$ cat src/rtl/audio_table_loader.sv
// Purpose: streams 16-bit PCM samples from a valid/ready source into the custom-wave table.
// Latency: a sample accepted in cycle c reaches the table in cycle c+2 if the FIFO is empty and there is no stall.
// Backpressure: sample_ready_o drops when the FIFO is full and nothing pops; stall_i freezes writes only.
//
// Ports: clk_i/rst_n_i (async active-low); start_i/abort_i job control; base_addr_i/length_i
// are sampled on start; stall_i holds table writes; sample_valid_i/sample_i/sample_ready_o is
// the input stream; write_table_o/table_addr_o/pcm_o is the table write port; busy_o/done_o/
// error_o/count_o report job status.

// Generic FIFO. It allows a push and a pop in the same cycle while full, because the pop frees
// the head slot at the same edge that the push fills it.
module sync_fifo #(
    parameter int DEPTH = 8,
    parameter int W     = 16
) (
    input  logic         clk,
    input  logic         rst_n,
    input  logic         clr,
    input  logic         push_vld,
    input  logic [W-1:0] push_dat,
    input  logic         pop,
    output logic [W-1:0] head_dat,
    output logic         full,
    output logic         empty
);
    localparam int PW = $clog2(DEPTH);

    logic [W-1:0]  mem [DEPTH];
    logic [PW-1:0] wr_ptr;
    logic [PW-1:0] rd_ptr;
    logic [PW:0]   level;

    assign full     = (level == (PW+1)'(DEPTH));
    assign empty    = (level == '0);
    assign head_dat = mem[rd_ptr];

    always_ff @(posedge clk or negedge rst_n) begin
        if (!rst_n) begin
            wr_ptr <= '0;
            rd_ptr <= '0;
            level  <= '0;
        end else if (clr) begin
            wr_ptr <= '0;
            rd_ptr <= '0;
            level  <= '0;
        end else begin
            if (push_vld) wr_ptr <= wr_ptr + 1'b1;
            if (pop)      rd_ptr <= rd_ptr + 1'b1;
            if (push_vld && !pop)      level <= level + 1'b1;
            else if (!push_vld && pop) level <= level - 1'b1;
        end
    end

    // The storage array has no reset. Only the pointers define which entries are valid.
    always_ff @(posedge clk) begin
        if (push_vld && !clr) mem[wr_ptr] <= push_dat;
    end
endmodule

module audio_table_loader #(
    parameter int TABLE_DEPTH = 1024,
    parameter int ADDR_W      = 10,
    parameter int FIFO_DEPTH  = 8
) (
    input  logic              clk_i,
    input  logic              rst_n_i,
    input  logic              start_i,
    input  logic              abort_i,
    input  logic [ADDR_W-1:0] base_addr_i,
    input  logic [ADDR_W:0]   length_i,
    input  logic              stall_i,
    input  logic              sample_valid_i,
    input  logic [15:0]       sample_i,
    output logic              sample_ready_o,
    output logic              write_table_o,
    output logic [ADDR_W-1:0] table_addr_o,
    output logic [15:0]       pcm_o,
    output logic              busy_o,
    output logic              done_o,
    output logic              error_o,
    output logic [ADDR_W:0]   count_o
);
    typedef enum logic [1:0] {ST_IDLE, ST_LOAD, ST_DRAIN, ST_DONE} state_t;

    localparam logic [ADDR_W:0] MAX_LEN = (ADDR_W+1)'(TABLE_DEPTH);

    state_t            state;
    logic [ADDR_W-1:0] base_q;
    logic [ADDR_W:0]   length_q;
    logic [ADDR_W:0]   accepted_q;
    logic              fifo_full;
    logic              fifo_empty;
    logic [15:0]       fifo_head;
    logic              in_job;
    logic              push;
    logic              pop;

    assign in_job = (state == ST_LOAD) || (state == ST_DRAIN);

    // An abort in this cycle suppresses the pop. This keeps write_table_o low on the cycle after the abort.
    assign pop = in_job && !fifo_empty && !stall_i && !abort_i;

    // When the FIFO is full, a pop in the same cycle still lets a new sample in.
    assign sample_ready_o = (state == ST_LOAD) && !abort_i && (accepted_q < length_q) &&
                            (!fifo_full || pop);
    assign push = sample_valid_i && sample_ready_o;

    sync_fifo #(
        .DEPTH (FIFO_DEPTH),
        .W     (16)
    ) u_fifo (
        .clk      (clk_i),
        .rst_n    (rst_n_i),
        .clr      (abort_i),
        .push_vld (push),
        .push_dat (sample_i),
        .pop      (pop),
        .head_dat (fifo_head),
        .full     (fifo_full),
        .empty    (fifo_empty)
    );

    always_ff @(posedge clk_i or negedge rst_n_i) begin
        if (!rst_n_i) begin
            state         <= ST_IDLE;
            base_q        <= '0;
            length_q      <= '0;
            accepted_q    <= '0;
            count_o       <= '0;
            write_table_o <= 1'b0;
            table_addr_o  <= '0;
            pcm_o         <= '0;
            busy_o        <= 1'b0;
            done_o        <= 1'b0;
            error_o       <= 1'b0;
        end else begin
            write_table_o <= 1'b0;
            done_o        <= 1'b0;
            error_o       <= 1'b0;

            // Write stage. The address wraps because the sum is truncated to ADDR_W bits.
            if (pop) begin
                write_table_o <= 1'b1;
                table_addr_o  <= base_q + count_o[ADDR_W-1:0];
                pcm_o         <= fifo_head;
                count_o       <= count_o + 1'b1;
            end

            if (abort_i) begin
                state  <= ST_IDLE;
                busy_o <= 1'b0;
            end else begin
                case (state)
                    ST_IDLE: begin
                        if (start_i) begin
                            if (length_i != '0 && length_i <= MAX_LEN) begin
                                base_q     <= base_addr_i;
                                length_q   <= length_i;
                                accepted_q <= '0;
                                count_o    <= '0;
                                busy_o     <= 1'b1;
                                state      <= ST_LOAD;
                            end else begin
                                error_o <= 1'b1;
                            end
                        end
                    end
                    ST_LOAD: begin
                        if (push) begin
                            accepted_q <= accepted_q + 1'b1;
                            if (accepted_q + 1'b1 == length_q) state <= ST_DRAIN;
                        end
                    end
                    ST_DRAIN: begin
                        // The final write has been issued once count_o reaches the job length.
                        if (fifo_empty && count_o == length_q) begin
                            state  <= ST_DONE;
                            done_o <= 1'b1;
                        end
                    end
                    default: begin
                        state  <= ST_IDLE;
                        busy_o <= 1'b0;
                    end
                endcase
            end
        end
    end
endmodule

$ cat config.mk
export PLATFORM = ihp-sg13g2
export DESIGN_NAME = audio_table_loader
export DESIGN_NICKNAME = d
export VERILOG_FILES = /design/src/rtl/audio_table_loader.sv
export SDC_FILE = /design/constraint.sdc
export NUM_CORES = 1
export LEC_CHECK = 0
export BUFFER_PORTS_ARGS = -buffer_cell sg13g2_buf_2
export CAP_MARGIN = 15
export CORE_MARGIN = 17
export CORE_UTILIZATION = 37
export CTS_BUF_LIST = sg13g2_buf_4 sg13g2_buf_8
export DETAILED_ROUTE_END_ITERATION = 6
export PLACE_DENSITY_LB_ADDON = 0.08
export SKIP_CTS_REPAIR_TIMING = 1
export SKIP_LAST_GASP = 1
export SYNTH_ARGS = -nofsm -noshare
export SYNTH_HDL_FRONTEND = slang
export SYNTH_HIERARCHICAL = 1
export SYNTH_SLANG_ARGS = --single-unit
export TNS_END_PERCENT = 30
$ cat constraint.sdc
create_clock -name clk_i -period 1.8 [get_ports clk_i]
set_input_delay 0.45 -clock clk_i [delete_from_list [all_inputs] [get_ports clk_i]]
set_output_delay 0.45 -clock clk_i [all_outputs]
set_load 0.1 [all_outputs]
# Word level (Yosys, flattened, before mapping)
# Memories as Yosys holds them, arrays and structs flattened. A register that Yosys moved wholly into a read port is not among the register bits.
# Index checks and enable logic that the tools add are counted.
[word_totals] regBits=69 ram_bits=128 mem_count=1
[classes] add_sub_neg=7 magnitude_cmp=2 eq_ne=14 mux=37 n_bitwise=1 reduce_logical=33
[memory_table] name="u_fifo.mem" depth=8 word_bits=16 read_ports=1 rd_clocked_by_memory_dff=1 wr=1 line="28" rtl="logic [W-1:0] mem [DEPTH];"
[ops] operator="two-way mux 11 bit" count=8
[ops] operator="adder 11 x 1 -> 11 bit, second input constant" count=2
[ops] operator="== test 11 bit" count=2
[ops] operator="case mux 11 bit (2 select lines)" count=1
[ops] operator="two-way mux 1 bit" count=13
[ops] operator="logical AND 1 bit" count=12
[ops] operator="two-way mux 2 bit" count=6
[ops] operator="two-way mux 3 bit" count=4
[ops] operator="two-way mux 4 bit" count=3
[ops] operator="<= comparator 11 bit, second input constant" count=1
[ops] operator="< comparator 11 bit" count=1
[ops] operator="nonzero test 11 bit" count=1
[ops] operator="adder 10 bit" count=1
[ops] operator="AND reduction 5 bit" count=2
[ops] operator="!= test 3 x 2 -> 1 bit, second input constant" count=3
[ops] operator="logical NOT 1 bit" count=7
[ops] operator="adder 3 x 1 -> 3 bit, second input constant" count=2
[ops] operator="!= test 3 bit, second input constant" count=2
[ops] operator="case mux 2 bit (3 select lines)" count=1
[ops] operator="nonzero test 2 bit" count=3
[ops] operator="adder 4 x 1 -> 4 bit, second input constant" count=1
[ops] operator="== test 4 bit, second input constant" count=1
[ops] operator="logical NOT 4 bit" count=1
[ops] operator="!= test 2 x 1 -> 1 bit, second input constant" count=2
[ops] operator="12 further kinds" count=14

# Depth between registers and ports, before layout
# Gate-level depths: netlist of the first run.
[depth] ltp_word=13 mapped_depth=14 mapped_depth_nobuf=11

# Modules after synthesis
# Netlist of the first run, hierarchy kept.
[modules_own_cells] module="sync_fifo" n_inst=1 cells_per_inst=412 area_per_inst_um2=11815.3
[modules_own_cells] module="audio_table_loader" n_inst=1 cells_per_inst=458 area_per_inst_um2=8068.4

# Least setup slack after synthesis of the first run
# OpenSTA, ideal clock, no wires.
[synth_timing] kind="register -> output" start="register length_q[6]" end="output port sample_ready_o" t_arrival_ns=1.305 setup_slack_ns=0.045 path_stages_with_launch=8 n_path_buf=2 cell_sequence="dfrbpq_1 > buf_16 > nand2b_2 > nand4_1 > nor4_2 > or3_1 > buf_8 > and4_1"
[synth_between] elab_chain_len=3
[synth_lines] element="from (decl)" line="89" rtl="logic [ADDR_W:0] length_q;"
[synth_lines] element="from (signal assigned)" line="158" rtl="length_q <= length_i;"
[synth_lines] element="< comparator 11 bit" line="104" rtl="assign sample_ready_o = (state == ST_LOAD) && !abort_i && (accepted_q < length_q) &&"
[synth_lines] element="logical AND 1 bit (2 in a row)" line="104"
[synth_lines] element="to (decl)" line="74" rtl="output logic sample_ready_o,"
# No other way between the ends.

# Final worst setup path of the first run
[layout_timing] start="register length_q[0]" end="output port sample_ready_o"
# The elaborated chain is that of the path after synthesis.

==> results.tsv, run 1 <==
metric	value	unit
start point of the critical path	length_q[0]	
Slew HR	85.7	%
final antenna-violating net count	0	
number of buffers on the longest clock path	3	
TritonCTS Sinks	213	
Worst Setup Start Kind	register	
RSZ-0062 raised after global routing	yes	
transition time at the pin with the least slew margin	0.359	ns
placed inst area	21600	sq um
Register Area	10400	sq um
share of cell area taken by muxes after synthesis	22.9	%
weighted congestion at the end of routability-driven global placement	0.461	
clock transition at the register clock pins on the worst setup and hold paths after CTS	0.03	ns
Post-Route Hold Slack	0.285	ns
Static Leak	2000	nW
Max Fanout on Critical Path	4	
Area growth, synth to finish	12.7	%
finished layout cell area	22400	sq um
pin count of the biggest net entering global routing	9	
clock skew after layout	0.0147	ns
worst setup slack after layout	0.0241	ns
filler cell count in the final layout	3114	
count of antenna diodes in the layout	0	
area inside the core boundary	52500	sq um
buffer type at the clock tree root	buf_8	
setup slack on the worst flop-to-flop path	0.11	ns
top cell types by occurrence after synthesis	213 x dfrbpq_1, 184 x mux2_1, 47 x nor2_1	
sequential element share of the synthesized area	52.5	%
overall overflow remaining after global route	0	
number of tap instances	0	
first-pass GRT wire length	54700	um
total power per unit cell area	472	nW/um^2
final hold violations	0	
max-slew violation count	0	
most used flip-flop cell after synthesis	dfrbpq_1	
number of maximum-capacitance constraint violations	0	
Post-route DRC	0	
share of layout cells above drive strength 1	16.7	%
Vert. Die Dim	266	um
most repeated cell in the gate-level netlist after synthesis	dfrbpq_1	
total CTS buffers	32	
main combinational cell family by area after synthesis	multiplexers	
startpoint of the worst register-to-register path	accepted_q[5]	
Die Width	266	um
number of global-route vias before repair	7639	
mean routed wirelength per cell	31.2	um
Synth cell types	42	
standard-cell rows	60	
worst setup slack before clock tree synthesis	0.0259	ns
Min Clock Period, post-route	1.78	ns
Arrival @ worst endpoint	1.33	ns
post-layout utilization of the core	42.7	%
part of the cycle the worst path needs	98.7	%
top cells by area in the synthesized netlist	dfrbpq_1 52%, mux2_1 17%, mux4_1 6.1%	
share of Yosys cell area claimed by the top area cell type	52.5	%
peak clock frequency supported by timing	563	MHz
total I/O pin count	85	
final wirelength	36100	um
cell type contributing the most total cell area after synthesis	dfrbpq_1	
Hold Path Depth	2	
number of instances in the synthesized netlist	870	
critical hold path startpoint	table_addr_o[1]	
# setup viols final	0	
CP required	1.35	ns
die area	70700	sq um
YS warnings	4	
worst reg-to-reg path cell count	13	
number of port buffers	84	
Crit. End Element	output port	
Overall Global Routing Usage	6.71	%
peak ir drop on the vdd network	6830	uV
fraction of the mapped netlist area in simple logic gates	9.63	%
area share of xor/xnor cells in the synthesized design	4.38	%
Detail Placement HPWL	27600	um
number of design-rule violations left by the first detailed-router iteration	214	
# nets final	1201	
post-synthesis instance area	19900	sq um
CTS tree	done	
clock latency of the later-clocked register in the worst-skew pair	0.28	ns
depth of the CTS H-tree	2	
area fraction in compound gates after synthesis	3.96	%
vias per cell	5.89	
worst hold path class	reg2reg	
number of antenna violations at the first check in global routing	0	
starting utilization of the core area	37.9	%
register bit count reported by yosys	213	
area of the multi-input gates	8160	sq um
Pre-Repair DR Iteration Count	6	
Avg Inst Size Synth	22.9	sq um
via count of the routed design	6828	
status	finished, final reports clean	
pins over their fanout limit	0	
Setup CP Type	reg2out	
==> cell type report <==
type                    instances  share of cell area, %
clock buffers                  33                   3.47
clock inverters                 2                 0.0567
inverters                      13                  0.340
multi-input cells             562                   36.4
flip-flops and latches        213                   46.6
tie cells                     128                   4.14
repair buffers                208                   9.01
==> through the flow <==
step	setup TNS, ns	total power, mW	cells
after global routing	-0.188	11.0	1159
final	0	10.6	1159
after CTS	-0.136	10.7	1157
after detailed placement	0	8.12	1122
after floorplan	0	7.84	997
after global placement	0	8.11	1122
==> state kept, by name, indices dropped and copies added (netlist names) <==
| signal | count |
|---|---|
| count_o | 11 |
| state | 2 |
| u_fifo/level | 4 |
| error_o | 1 |
| accepted_q | 11 |
| write_table_o | 1 |
| u_fifo/rd_ptr | 3 |
| pcm_o | 16 |
| table_addr_o | 10 |
| busy_o | 1 |
| u_fifo/mem | 128 |
| base_q | 10 |
| length_q | 11 |
| done_o | 1 |
| u_fifo/wr_ptr | 3 |
==> critical path, stage by stage, from the launching register on <==
cell      delay [ns]
dfrbpq_1        0.20
nor2b_2         0.13
a221oi_1        0.10
nor4_2          0.17
or3_1           0.14
and4_2          0.20
buf_16          0.10
==> report_power, final <==
group	switching [mW]	total, mW	internal (mW)
clock	1.17	2.53	1.36
sequential	0.149	6.93	6.78
combinational	0.596	1.12	0.526
==> cell usage in the layout (no fill, tap or decap), types with 16 or more instances in the layout <==
master and n:
buf_1 75, buf_4 16, buf_8 43, nor2_1 47, mux2_1 184, mux4_1 32, o21ai_1 38, tiehi 128
buf_2 106, xnor2_1 34, nand2_1 39, xor2_1 26, dfrbpq_1 210, nand3_1 18
==> metal layers <==
metal,track usage [%],part of all wire [%],wire [um]
Metal3,11.7,47,17100
Metal2,15.5,52,18700
Metal4,0.0366,1.1,396
Metal5,0,0,0
==> logic make-up after synthesis <==
logic type,Yosys count
mux,216
flops,213
simple gates,209
buf+inv,94
compound gates,77
xor+xnor,60
other cells,1
==> worst paths after layout <==
kind,to
max in group asynchronous,pcm_o[6]
max,sample_ready_o
min,table_addr_o[1]
min in group asynchronous,accepted_q[8]
max reg2reg,u_fifo/mem[4][13]
min reg2reg,table_addr_o[1]
Note: power is estimated with default switching activity, not from simulation.
==> run 2: changes to the inputs <==
Settings changed: BUFFER_PORTS_ARGS -buffer_cell sg13g2_buf_2 to unset, DONT_BUFFER_PORTS set to 1, HOLD_SLACK_MARGIN set to 0.02, SYNTH_HIERARCHICAL 1 to unset.
==> run 2 against run 1 <==
The flow now finishes with violations (negative setup slack). Clock power up 3%. Utilization down 0.99 points. Non-clock buffer count down 87. Routed wire length down 0.65%. Flip-flop and latch count unchanged. Synthesized area down 1.9%. Clock skew up 0.0024 ns. Die area down 1.7%. Via count down 0.85%. Final cell count down 5.3%.
==> results.tsv, run 2 <==
metric	value	unit
status	complete, but fails checks	
violated checks	negative setup slack	
area inside the core boundary	51900	sq um
post-layout utilization of the core	41.7	%
worst hold path class	in2reg	
final wirelength	35900	um
filler cell count in the final layout	3058	
Pre-Repair DR Iteration Count	6	
commonest non-fill, non-tap cell in the layout	dfrbpq_1	
Max Fanout on Critical Path	5	
Post-Route Hold Slack	0.226	ns
slowest CP cell	a21o_2	
Post-route DRC	0	
finished layout cell area	21700	sq um
part of the cycle the worst path needs	100	%
Worst Setup Start Kind	register	
Slowest Stage Delay on Critical Path	0.22	ns
Arrival @ worst endpoint	1.35	ns
routed wire length on Metal4	161	um
Power Total	10.8	mW
Metal2 routed wirelength after detailed routing	19000	um
number of buffers on the longest clock path	3	
top cell types by occurrence after synthesis	213 x dfrbpq_1, 153 x mux2_1, 67 x buf_1	
number of global-route vias before repair	7294	
Synth cell types	37	
number of design-rule violations left by the first detailed-router iteration	253	
post-synthesis instance area	19500	sq um
total I/O pin count	85	
number of instances in the synthesized netlist	913	
CP required	1.35	ns
Setup CP Type	reg2out	
TritonCTS Sinks	213	
total CTS buffers	32	
CTS tree	done	
RSZ-0062 raised after global routing	yes	
# nets final	1141	
CP delay by family, top	compound AO/OA/AOI/OAI gates	
clock skew after layout	0.0171	ns
area of the multi-input gates	7980	sq um
critical hold path startpoint	abort_i	
clock transition at the register clock pins on the worst setup and hold paths after CTS	0.04	ns
Crit. End Element	output port	
Static Leak	2010	nW
Vert. Die Dim	264	um
most repeated cell in the gate-level netlist after synthesis	dfrbpq_1	
start point of the critical path	length_q[0]	
biggest registers after layout	u_fifo.mem (128), pcm_o (16)	
startpoint of the worst register-to-register path	length_q[0]	
number of maximum-capacitance constraint violations	0	
placed inst area	20500	sq um
starting utilization of the core area	37.6	%
Min Clock Period, post-route	1.80	ns
Avg Inst Size Synth	21.4	sq um
cell type contributing the most total cell area after synthesis	dfrbpq_1	
share of layout cells above drive strength 1	8.93	%
Register Area	10400	sq um
most frequent cells in the layout	207 x dfrbpq_1, 153 x mux2_1, 128 x tiehi	
buffer type at the clock tree root	buf_8	
Detail Placement HPWL	26400	um
pins over their fanout limit	0	
peak clock frequency supported by timing	554	MHz
sequential element share of the synthesized area	53.5	%
standard-cell rows	60	
final hold violations	0	
Slew HR	80.4	%
top cells by area in the synthesized netlist	dfrbpq_1 54%, mux2_1 14%, mux4_1 6.4%	
number of antenna violations at the first check in global routing	0	
weighted congestion at the end of routability-driven global placement	0.460	
max-slew violation count	0	
die area	69500	sq um
number of tap instances	0	
depth of the CTS H-tree	2	
final antenna-violating net count	0	
via count of the routed design	6770	
overall overflow remaining after global route	0	
pin count of the biggest net entering global routing	86	
# setup viols final	1	
chain of cells forming the critical path	nor2b_2 > o21ai_1 > o21ai_1 > nand4_1 > a21o_2 > inv_8 > buf_16 > buf_16	
most flop-heavy register	u_fifo.mem	
number of flip-flops in the largest register	128	
number of buffers and inverters on the critical path	3	
vias per cell	6.17	
most used flip-flop cell after synthesis	dfrbpq_1	
share of Yosys cell area claimed by the top area cell type	53.5	%
number of port buffers	0	
transition time at the pin with the least slew margin	0.492	ns
count of antenna diodes in the layout	0	
worst setup slack after layout	-0.00449	ns
clock latency of the later-clocked register in the worst-skew pair	0.28	ns
register bit count reported by yosys	213	
first-pass GRT wire length	54100	um
mean routed wirelength per cell	32.7	um
total power per unit cell area	498	nW/um^2
Area growth, synth to finish	11.1	%
peak ir drop on the vdd network	8690	uV
Overall Global Routing Usage	6.77	%
YS warnings	1	
Die Width	264	um
Metal3 wirelength from detailed routing	16800	um
==> run 2: kinds of logic after synthesis <==
group	synth area share [%]
AOI/OAI and AO/OA	5.03
xor gates and xnor gates	4.39
buffers and inverters	5.60
DFF	53.5
muxes	20.7
other	0.0372
and+or+nand+nor	10.7
==> run 2: cell type report <==
| cell class | instances | share of cell area, % |
|---|---|---|
| clock buffer | 34 | 3.70 |
| multi-input combinational | 579 | 36.8 |
| inverter | 23 | 0.645 |
| sequential | 213 | 48.2 |
| timing repair buffer | 121 | 6.34 |
| tie | 128 | 4.29 |
==> run 2: stage by stage <==
step	std cells	TNS, ns	setup WS (ns)
4_1_cts	1087	-0.232	-0.232
3_3_place_gp	1053	-0.219	-0.0153
2_1_floorplan	1040	0	0.0311
3_5_place_dp	1053	-1.31	-0.0521
5_1_grt	1098	-4.20	-0.110
6_report	1098	-0.00449	-0.00449
==> run 2: worst paths after layout <==
check,to,slack (ns),depth (start not counted)
max,sample_ready_o,-0.004,8
min,u_fifo.level[1],0.23,1
max reg2reg,u_fifo.mem[0][1],0.03,11
min reg2reg,u_fifo.wr_ptr[2],0.31,2
max in group asynchronous,table_addr_o[5],1.41,0
min in group asynchronous,pcm_o[3],0.29,0
==> run 2: per-layer routing <==
layer / vias to the layer above / track usage (%) / part of all wire [%]
Metal3: 38 / 11.5 / 47
Metal1: 3622 / - / -
Metal2: 3110 / 16.0 / 53
Metal5: - / 0 / 0
Metal4: 0 / 0 / 0.45
==> run 2: power breakdown <==
part | switching [mW] | total, mW | internal [mW]
clock | 1.21 | 2.60 | 1.39
combinational | 0.404 | 0.945 | 0.541
sequential | 0.379 | 7.25 | 6.87
total | 1.99 | 10.8 | 8.80
